==> config.mk <==
export PLATFORM = asap7
export DESIGN_NAME = traffic_lamp_monitor
export DESIGN_NICKNAME = d
export VERILOG_FILES = /design/src/rtl/traffic_lamp_monitor.sv
export SDC_FILE = /design/constraint.sdc
export NUM_CORES = 1
export LEC_CHECK = 0
export BUFFER_PORTS_ARGS = -buffer_cell BUFx2_ASAP7_75t_R
export CORE_ASPECT_RATIO = 2
export CORE_MARGIN = 2.5
export CORE_UTILIZATION = 24
export CORNER = TC
export DETAILED_ROUTE_END_ITERATION = 12
export PLACE_DENSITY = 0.46
export SLEW_MARGIN = 20
export SYNTH_ARGS = -nofsm -noshare
export SYNTH_HDL_FRONTEND = slang
export SYNTH_SLANG_ARGS = --single-unit
==> constraint.sdc <==
# times in ps, capacitances in fF
create_clock -name blif_clk_net -period 445 [get_ports blif_clk_net]
set_input_delay 89 -clock blif_clk_net [delete_from_list [all_inputs] [get_ports blif_clk_net]]
set_output_delay 89 -clock blif_clk_net [all_outputs]
set_load 0.5 [all_outputs]
==> src/rtl/traffic_lamp_monitor.sv <==
// Passive observer for the two-direction traffic-light controller: decodes phase, checks
// legality, measures dwell. Optional dwell checks are built with TLM_DWELL_CHECK_EN.
module traffic_lamp_monitor #(
    parameter int DW        = 8,
    parameter int MIN_YLW   = 3,
    parameter int MAX_DWELL = 200
) (
    input  logic          blif_clk_net,
    input  logic          blif_reset_net,
    input  logic          GRN1,
    input  logic          YLW1,
    input  logic          RED1,
    input  logic          GRN2,
    input  logic          YLW2,
    input  logic          RED2,
    input  logic          CLR,
    input  logic          ERR_ACK,
    output logic [2:0]    PHASE,
    output logic          PH_VALID,
    output logic [DW-1:0] DWELL,
    output logic          CYCLE_DONE,
    output logic [7:0]    CYCLE_CNT,
    output logic          ERR_ENC,
    output logic          ERR_CONFLICT,
    output logic          ERR_SEQ,
    output logic          ERR_YLW_SHORT,
    output logic          ERR_STUCK,
    output logic          ERR_ANY
);

    typedef enum logic [2:0] {
        ST_UNSYNC = 3'd0,
        ST_G1R2   = 3'd1,
        ST_Y1R2   = 3'd2,
        ST_R1G2   = 3'd3,
        ST_R1Y2   = 3'd4,
        ST_BAD    = 3'd7
    } phase_t;

    localparam bit CFG_OK = (MAX_DWELL < (2 ** DW)) && (MIN_YLW >= 0);

    if (!CFG_OK) begin : g_cfg_invalid
        $error("traffic_lamp_monitor: MAX_DWELL must be below 2**DW");
    end

    function automatic logic is_legal(input phase_t p);
        return (p == ST_G1R2) || (p == ST_Y1R2) || (p == ST_R1G2) || (p == ST_R1Y2);
    endfunction

    function automatic phase_t succ(input phase_t p);
        case (p)
            ST_G1R2: return ST_Y1R2;
            ST_Y1R2: return ST_R1G2;
            ST_R1G2: return ST_R1Y2;
            default: return ST_G1R2;
        endcase
    endfunction

    function automatic logic [DW-1:0] sat_inc(input logic [DW-1:0] v);
        return (v == '1) ? v : v + 1'b1;
    endfunction

    // ---- input stage ----
    logic [5:0] s_lamp;
    logic       s_clr;

    always_ff @(posedge blif_clk_net or negedge blif_reset_net) begin
        if (!blif_reset_net) begin
            s_lamp <= '0;
            s_clr  <= 1'b0;
        end else begin
            s_lamp <= {GRN1, YLW1, RED1, GRN2, YLW2, RED2};
            s_clr  <= CLR;
        end
    end

    // ---- pattern classification ----
    logic   g1, y1, r1, g2, y2, r2;
    logic   ok1, ok2;
    phase_t pat;
    logic   pat_enc, pat_con;

    assign {g1, y1, r1, g2, y2, r2} = s_lamp;
    assign ok1 = $onehot({g1, y1, r1});
    assign ok2 = $onehot({g2, y2, r2});

    always_comb begin
        pat     = ST_BAD;
        pat_enc = 1'b0;
        pat_con = 1'b0;
        if (!ok1 || !ok2)   pat_enc = 1'b1;
        else if (!r1 && !r2) pat_con = 1'b1;
        else if (r1 && r2)   pat_enc = 1'b1;
        else if (g1)         pat = ST_G1R2;
        else if (y1)         pat = ST_Y1R2;
        else if (g2)         pat = ST_R1G2;
        else                 pat = ST_R1Y2;
    end

    // ---- sequence FSM ----
    phase_t        state, state_nxt;
    logic          enc_p, con_p, seq_p, done_p;
    logic [DW-1:0] dwell_nxt;

    always_ff @(posedge blif_clk_net or negedge blif_reset_net) begin
        if (!blif_reset_net) state <= ST_UNSYNC;
        else                 state <= state_nxt;
    end

    always_comb begin
        state_nxt = state;
        enc_p     = 1'b0;
        con_p     = 1'b0;
        seq_p     = 1'b0;
        done_p    = 1'b0;
        if (s_clr) begin
            state_nxt = ST_UNSYNC;
        end else begin
            state_nxt = pat;
            enc_p     = pat_enc;
            con_p     = pat_con;
            // Only a legal-to-legal jump is a sequence error; UNSYNC/BAD resynchronise.
            if (is_legal(state) && is_legal(pat) && (pat != state) && (pat != succ(state)))
                seq_p = 1'b1;
            if ((state == ST_R1Y2) && (pat == ST_G1R2))
                done_p = 1'b1;
        end
    end

    always_comb begin
        if (state_nxt == ST_UNSYNC)  dwell_nxt = '0;
        else if (state_nxt != state) dwell_nxt = {{(DW-1){1'b0}}, 1'b1};
        else                         dwell_nxt = sat_inc(DWELL);
    end

    // ---- registered outputs and sticky flags ----
    always_ff @(posedge blif_clk_net or negedge blif_reset_net) begin
        if (!blif_reset_net) begin
            DWELL        <= '0;
            CYCLE_DONE   <= 1'b0;
            CYCLE_CNT    <= '0;
            ERR_ENC      <= 1'b0;
            ERR_CONFLICT <= 1'b0;
            ERR_SEQ      <= 1'b0;
        end else begin
            DWELL        <= dwell_nxt;
            CYCLE_DONE   <= done_p;
            if (done_p) CYCLE_CNT <= CYCLE_CNT + 8'd1;
            ERR_ENC      <= enc_p | (ERR_ENC & ~ERR_ACK);
            ERR_CONFLICT <= con_p | (ERR_CONFLICT & ~ERR_ACK);
            ERR_SEQ      <= seq_p | (ERR_SEQ & ~ERR_ACK);
        end
    end

`ifdef TLM_DWELL_CHECK_EN
    logic ylw_p, stuck_p;

    // DWELL still holds the length of the phase being left; CLR exits are exempt.
    assign ylw_p   = !s_clr && ((state == ST_Y1R2) || (state == ST_R1Y2)) &&
                     (state_nxt != state) && (DWELL < DW'(MIN_YLW));
    assign stuck_p = is_legal(state_nxt) && (dwell_nxt == DW'(MAX_DWELL));

    always_ff @(posedge blif_clk_net or negedge blif_reset_net) begin
        if (!blif_reset_net) begin
            ERR_YLW_SHORT <= 1'b0;
            ERR_STUCK     <= 1'b0;
        end else begin
            ERR_YLW_SHORT <= ylw_p | (ERR_YLW_SHORT & ~ERR_ACK);
            ERR_STUCK     <= stuck_p | (ERR_STUCK & ~ERR_ACK);
        end
    end
`else
    assign ERR_YLW_SHORT = 1'b0;
    assign ERR_STUCK     = 1'b0;
`endif

    assign PHASE    = state;
    assign PH_VALID = is_legal(state);
    assign ERR_ANY  = ERR_ENC | ERR_CONFLICT | ERR_SEQ | ERR_YLW_SHORT | ERR_STUCK;

endmodule

# After elaboration in Yosys (flattened, before gate mapping)
# Index checks and enable logic that the tools add are counted.
[totals]
regBits = 30
input_bits = 10
output_inout_bits = 27
elab_cells = 80
[op_classes]
add_sub_neg = 6
eq_ne = 15
mux = 23
n_bitwise = 9
n_reduce_logical = 18
[op_table]
columns = ["op", "n"]
rows = [
  ["two-way mux 3 bit", 8],
  ["two-way mux 8 bit", 3],
  ["adder 8 x 1 -> 8 bit (second input constant)", 2],
  ["equality test 3 x 2 -> 1 bit (second input constant)", 4],
  ["two-way mux 1 bit", 11],
  ["!= test 3 bit", 3],
  ["case mux 3 bit (3 select lines)", 1],
  ["equality test 8 bit (second input constant)", 1],
  ["logical OR 1 bit", 7],
  ["equality test 3 x 1 -> 1 bit (second input constant)", 2],
  ["equality test 3 bit (second input constant)", 2],
  ["logical AND 1 bit", 6],
  ["OR 1 bit", 5],
  ["adder 1 x 1 -> 2 bit", 2],
  ["adder 2 x 1 -> 2 bit", 2],
  ["equality test 2 x 1 -> 1 bit (second input constant)", 2],
  ["logical NOT 1 bit", 4],
  ["AND 1 bit", 3],
  ["logical NOT 3 bit", 1],
  ["!= test 3 bit (second input constant)", 1],
  ["inverter 1 bit", 1],
]

# Longest topological paths before layout
# Gate-level depths: netlist of the first run.
[logic_depth]
ltp_word = 16
ltp_mapped = 9
mapped_depth_nobuf = 6

# Worst setup path before layout of the first run
# OpenSTA, ideal clock, no wires.
[synth_path]
path_type = "flip-flop to flip-flop"
from = "register s_lamp[2]"
to = "register CYCLE_CNT[7]"
setup_time_ps = 24.1
t_arrival_ps = 302.7
t_required_ps = 420.9
slack_ps = 118.3
stages_incl_launch_ff = 8
path_buffers = 1
synth_period_minus_slack_ps = 326.7
cell_sequence = "DFFASRHQNx1 > NAND2x2 > OR5x1 > BUFx6f > AO211x2 > OR3x2 > OR5x1 > XNOR2x1"
[synth_between]
elab_chain_len = 10
elab_cells_between_ends = 14
cone_classes = "add/sub (1); eq/ne (2); mux (8); reduce/logical (3)"
[synth_rtl]
columns = ["item", "line_no", "text"]
rows = [
  ["start, declared", "64", "logic [5:0] s_lamp;"],
  ["start signal, assigned", "72", "s_lamp <= {GRN1, YLW1, RED1, GRN2, YLW2, RED2};"],
  ["two-way mux 3 bit", "96", "else if (g2) pat = ST_R1G2;"],
  ["two-way mux 3 bit", "95", "else if (y1) pat = ST_Y1R2;"],
  ["two-way mux 3 bit", "94", "else if (g1) pat = ST_G1R2;"],
  ["two-way mux 3 bit", "93", "else if (r1 && r2) pat_enc = 1'b1;"],
  ["two-way mux 3 bit", "92", "else if (!r1 && !r2) pat_con = 1'b1;"],
  ["two-way mux 3 bit *", "91", "if (!ok1 || !ok2) pat_enc = 1'b1;"],
  ["equality test 3 x 1 -> 1 bit *", "125", "if ((state == ST_R1Y2) && (pat == ST_G1R2))"],
  ["logical AND 1 bit *", "125", ""],
  ["two-way mux 1 bit *", "125", ""],
  ["two-way mux 1 bit *", "116", "if (s_clr) begin"],
  ["end signal, assigned", "148", "if (done_p) CYCLE_CNT <= CYCLE_CNT + 8'd1;"],
  ["end, declared", "22", "output logic [7:0] CYCLE_CNT,"],
]
# Mark *: on every way between the ends. The rest lies on a longest branch, timed or not.
# A chain may end at the register's enable or synchronous reset.

# Final worst setup path of the first run
[layout_path]
from = "register s_lamp[0]"
to = "register CYCLE_CNT[7]"
[layout_between]
elab_chain_len = 10
elab_cells_between_ends = 15
cone_classes = "add/sub (2); eq/ne (2); mux (5); reduce/logical (6)"
[layout_rtl]
columns = ["item", "line_no", "text"]
rows = [
  ["adder 1 x 1 -> 2 bit (not written as such)", "85", "assign ok2 = $onehot({g2, y2, r2});"],
  ["adder 2 x 1 -> 2 bit (not written as such)", "85", ""],
  ["equality test 2 x 1 -> 1 bit", "85", ""],
  ["logical NOT 1 bit", "91", ""],
  ["logical OR 1 bit", "91", ""],
  ["two-way mux 3 bit *", "91", ""],
  ["equality test 3 x 1 -> 1 bit *", "125", ""],
  ["logical AND 1 bit *", "125", ""],
  ["two-way mux 1 bit *", "125", ""],
  ["two-way mux 1 bit *", "116", ""],
]
# Marked as above.

==> results of run 1 <==
## layer usage
layer | vias to the layer above | wire length (um)
M6 | 0 | 0
M5 | 0 | 28
M7 | - | 0
M2 | 867 | 160
M1 | 643 | -
M4 | 22 | 42
M3 | 60 | 288
## synthesized netlist by cell type (all sizes together), types with 5 or more instances
library cell / n / area share
INV: 33 / 0.058
BUF: 8 / 0.035
XNOR2: 18 / 0.12
AND3: 10 / 0.035
AND2: 6 / 0.021
DFFASRHQN: 30 / 0.46
OR4: 5 / 0.020
AOI21: 5 / 0.023
NAND2: 10 / 0.037
OR3: 8 / 0.029
NOR2: 8 / 0.028
## area by class of cell
class                      count  area, um2  area share
tap                          104      3.033     0.09498
inverter                      33      1.443     0.04521
timing repair buffer          34      2.479     0.07763
tie                           32      1.400     0.04384
multi-input combinational     99      11.21      0.3511
sequential                    30      11.37      0.3562
clock inverter                 1    0.07290    0.002283
clock buffer                   7     0.9185     0.02877
## sequential cells by signal, summed over array words and instances, names as in the netlist
signal        cells
s_clr             1
ERR_ENC           1
PHASE             3
CYCLE_CNT         8
ERR_CONFLICT      1
CYCLE_DONE        1
s_lamp            6
DWELL             8
ERR_SEQ           1
## power breakdown
group / switching (mW) / internal [mW] / leakage [nW] / total, mW
clock network: 0.0284 / 0.0399 / 1.29 / 0.0683
registers: 0.00381 / 0.0538 / 4.70 / 0.0577
logic: 0.0117 / 0.0108 / 15.1 / 0.0226
total: 0.0439 / 0.105 / 21.1 / 0.149
## worst max-delay path: cells and delay by family, from the launching register on
family	cells	cell delay, ps
AND/OR/NAND/NOR	3	172
flip-flops	1	87
XOR/XNOR	1	14
buffers and inverters	1	26
AO/OA/AOI/OAI	1	33
## final timing paths
check	slack, ps	from	to
worst max-delay path	95	s_lamp[0]$_DFF_PN0_	CYCLE_CNT[7]$_DFFE_PN0P_
worst min-delay path	35	GRN2	s_lamp[2]$_DFF_PN0_
worst max register to register	95	s_lamp[0]$_DFF_PN0_	CYCLE_CNT[7]$_DFFE_PN0P_
worst min register to register	65	CYCLE_CNT[7]$_DFFE_PN0P_	CYCLE_CNT[7]$_DFFE_PN0P_
max in group asynchronous	362	blif_reset_net	PHASE[1]$_DFF_PN0_
min in group asynchronous	55	blif_reset_net	ERR_SEQ$_DFF_PN0_
## kinds of logic after synthesis
group,share of synthesized area
other,0.003501
buffers and inverters,0.09277
AO/OA/AOI/OAI,0.1015
flip-flops,0.4551
XOR/XNOR,0.1295
AND/OR/NAND/NOR,0.2176
## stage by stage
| step | power, mW | cell area, um2 | utilization | cells |
|---|---|---|---|---|
| floorplan | 0.07648 | 26.30 | - | 202 |
| global placement | 0.08218 | 30.94 | 0.3091 | 332 |
| detailed placement | 0.08217 | 30.94 | 0.3091 | 332 |
| CTS | 0.1516 | 31.93 | 0.3191 | 340 |
| global route | 0.1553 | 31.93 | 0.3191 | 340 |
| finish | 0.1485 | 31.93 | 0.3191 | 340 |
## cell usage in the layout (no fill, tap or decap), drive strengths merged, types with 5 or more instances in the layout
cell       instances
AND3              10
INV               34
XNOR2             18
OR4                5
OR3                8
BUF               41
TIEHI             30
AND2               6
AOI21              5
DFFASRHQN         30
NAND2             10
NOR2               8
==> impl_metrics.yaml, run 1 <==
min_path:
  whs_path_depth: 1
  hold_path.class: "input port to flop"
power_and_ir_drop:
  peakVddDrop_uv: 1494
  p_leak_nw: 21.05
  powerDensity_nw_per_um2: 4651
layout:
  drive_above_1_share: 0.3305
  n_antenna_cell: 0
  fillerInstances: 523
  nets: 245
  syn_to_final_growth_pct: 27.77
routing:
  drc: 0
  wl_um: 519
  vias_per_cell: 4.682
  first_iter_violations: 20
  drtPass1Iterations: 3
  wire_per_inst_um: 1.526
  dr_total_vias: 1592
  drtAntennaViolNets: 0
setup_path:
  critPathMaxStageDelay_ps: 87
  worstSetupStartpointType: "flop"
  path_cells: "INVx1 -> OR5x1 -> AO211x2 -> OR3x2 -> OR5x1 -> XNOR2x1"
  crit_type: "flop to flop"
  crit_required_ps: 483
  cp_slowest_cell: "DFFASRHQNx1"
  crit_fanout: 9
  arrival_ps: 388
  crit_top_cell: "OR5x1"
  endpoint_kind: "flop"
  worstRegToRegCells: 6
global_routing:
  m2_usage: 0.04384
  use_m4: 0.01494
  grt_pass1_wl_um: 827
  grt.total_usage: 0.02792
  use_m3: 0.06305
  busiest_layer: "M3"
  first_global_vias: 1555
  grt_max_degree: 31
  overflow: 0
sta:
  worst_slack_ps: 94.74
  fin_skew_ps: 3.314
  setup_violations: 0
  max-slew-margin-rel: 0.5768
  whs_ps: 34.75
  worstMarginPinSlew_ps: 135.4
  hold_violations: 0
  fin_crit_sh: 0.7871
  finalMaxSlewViolations: 0
  fmax_mhz: 2855
  grt_setup_unrepaired: "no"
  min_period_ps: 350.3
  finalSetupTns_ps: 0
synthesis:
  synthesis.area_um2: 24.99
  async_reset_ff_frac: 1.000
  yosys_warnings: 1
  syn-instance-count: 172
  synth_flop_cell: "DFFASRHQNx1"
  seq_area_frac_synth: 0.4551
  synth_cell_types: 32
  synth_seq_cells: 30
  syn_area_per_cell_um2: 0.1453
clock_network:
  cts-resized-gates: 0
  cts_sinks: 30
  cts_buffer_depth: 2
  root_buffer: "BUFx4"
  cts.htree.levels: 2
  postCtsSetupBuffers: 0
  hold_buffers: 0
  cts_tree: "built"
  clkTransAtPathRegs_ps: 19
  cts_inserted_buffers: 5
  insertion_delay_ps: 55
floorplanning:
  die_area_um2: 237.3
  placeableCoreArea_um2: 100.1
  io_pins: 37
  die_h_um: 19.43
  die_x_um: 12.22
  initial_core_util: 0.2497
  fp-row-count: 52
placement:
  place_ws_ps: 92.79
  hpwl_um: 431
  io_buffers: 34
  gp_congestion: 0.5117
run:
  maxCapViolations: 0
outcome:
  status: "complete, no violations"
Note: power is estimated with default switching activity, not from simulation.
==> inputs of run 2 (changes only) <==
- clock period: 445 -> 350 ps (I/O delays scaled with it)
==> impl_metrics.yaml, run 2 (synthesis results as in run 1) <==
sta:
  hold_violations: 0
  whs_ps: 14.11
  fin_skew_ps: 3.217
  setup_violations: 0
  finalSetupTns_ps: 0
  fin_crit_sh: 0.9418
  grt_setup_unrepaired: "no"
  fmax_mhz: 3034
  worstMarginPinSlew_ps: 139.8
  min_period_ps: 329.6
  finalMaxSlewViolations: 0
  max-slew-margin-rel: 0.5632
routing:
  vias_per_cell: 4.718
  first_iter_violations: 18
  wl_m2_um: 166
  wire_per_inst_um: 1.545
  drc: 0
  dr_total_vias: 1637
  dr_wl_m3_um: 301
  drtAntennaViolNets: 0
  drtPass1Iterations: 2
  wl_um: 536
  wl_m4_um: 38
outcome:
  status: "complete, no violations"
layout:
  nets: 252
  final_cell_mix: "BUFx2 (34), INVx1 (33), DFFASRHQNx1 (30), TIEHIx1 (30), XNOR2x2 (16)"
  reg.largest.list: "CYCLE_CNT (8), DWELL (8), s_lamp (6)"
  fillerInstances: 559
  syn_to_final_growth_pct: 30.22
  final_common_cell: "BUFx2"
  drive_above_1_share: 0.3498
  n_antenna_cell: 0
power_and_ir_drop:
  p_sw_frac: 0.2965
  seqPwrFrac: 0.380
  powerDensity_nw_per_um2: 5859
  peakVddDrop_uv: 1795
  power.internal_mw: 0.1341
  p_leak_nw: 21.95
  switching_power_mw: 0.05654
  power_frac_comb: 0.164
  pwr-share-clk: 0.456
min_path:
  hold_path.class: "input port to flop"
setup_path:
  crit_type: "flop to flop"
  arrival_ps: 367
  crit_fanout: 7
  endpoint_kind: "flop"
  crit_required_ps: 387
  worstSetupStartpointType: "flop"
clock_network:
  root_buffer: "BUFx4"
  cts_tree: "built"
  postCtsSetupBuffers: 0
  cts_sinks: 30
  cts-resized-gates: 0
  insertion_delay_ps: 55
  cts_inserted_buffers: 5
  cts.htree.levels: 2
  clkTransAtPathRegs_ps: 21
  cts_buffer_depth: 2
  hold_buffers: 0
placement:
  io_buffers: 34
  hpwl_um: 447
  gp_congestion: 0.5081
floorplanning:
  io_pins: 37
  die_x_um: 12.22
  placeableCoreArea_um2: 100.1
  die_area_um2: 237.3
  fp-row-count: 52
  die_h_um: 19.43
  initial_core_util: 0.2497
run:
  maxCapViolations: 0
global_routing:
  overflow: 0
  grt.total_usage: 0.02855
  grt_max_degree: 31
  grt_pass1_wl_um: 843
  first_global_vias: 1633
## run 2: cell count changes in the layout (fill, tap and decap cells not counted), sizes merged
| cell | change |
|---|---|
| BUF | +7 |
## run 2: worst paths after layout
path                                           from                  endpoint  slack [ps]  cells after the start
setup reg to reg                s_lamp[4]$_DFF_PN0_  CYCLE_CNT[7]$_DFFE_PN0P_          20                      6
hold reg to reg            CYCLE_CNT[7]$_DFFE_PN0P_  CYCLE_CNT[7]$_DFFE_PN0P_          66                      2
min in group asynchronous            blif_reset_net         ERR_ENC$_DFF_PN0_          35                      1
max in group asynchronous            blif_reset_net      CYCLE_DONE$_DFF_PN0_         282                      1
hold / removal                                  CLR           s_clr$_DFF_PN0_          14                      1
setup / recovery                s_lamp[4]$_DFF_PN0_  CYCLE_CNT[7]$_DFFE_PN0P_          20                      6
## run 2: per-layer routing
metal	global-route usage	share of wire
M3	0.06699	0.56
M7	0	0
M5	0.01357	0.054
M6	0	0
M2	0.04248	0.31
M4	0.01443	0.071
## run 2: layout make-up
cell class	instances	area (um2)	area share
tie cells	32	1.400	0.04301
multi-input cells	99	11.21	0.3445
clock inverters	1	0.07290	0.002240
flip-flops and latches	30	11.37	0.3495
well taps	104	3.033	0.09319
inverters	33	1.443	0.04435
repair buffers	41	3.091	0.09498
clock buffers	7	0.9185	0.02823
## run 2: metrics by stage
stage / power (mW) / utilization / setup WS [ps] / cells / cell area [um2]
after floorplan: 0.09724 / - / 23.26 / 202 / 26.30
after global placement: 0.1061 / 0.3153 / 20.75 / 339 / 31.55
after detailed placement: 0.1062 / 0.3153 / 18.55 / 339 / 31.55
after CTS: 0.1943 / 0.3252 / 20.07 / 347 / 32.54
after global routing: 0.1998 / 0.3252 / 12.25 / 347 / 32.54
final: 0.1907 / 0.3252 / 20.39 / 347 / 32.54
## run 2: power groups by stage
stage | Combinational (mW) | Sequential, mW | Clock (mW)
after floorplan | 0.0242 | 0.0730 | 0
after CTS | 0.0318 | 0.0725 | 0.0901
after detailed placement | 0.0317 | 0.0744 | 0
after global placement | 0.0317 | 0.0744 | 0
after global routing | 0.0335 | 0.0727 | 0.0935
final | 0.0312 | 0.0725 | 0.0870
## run 2: critical path: stages, from the launching register on
cell         delay (ps)
DFFASRHQNx1          79
NAND2x2              16
OR5x1                66
AO211x2              33
OR3x2                48
OR5x1                55
XNOR2x1              14
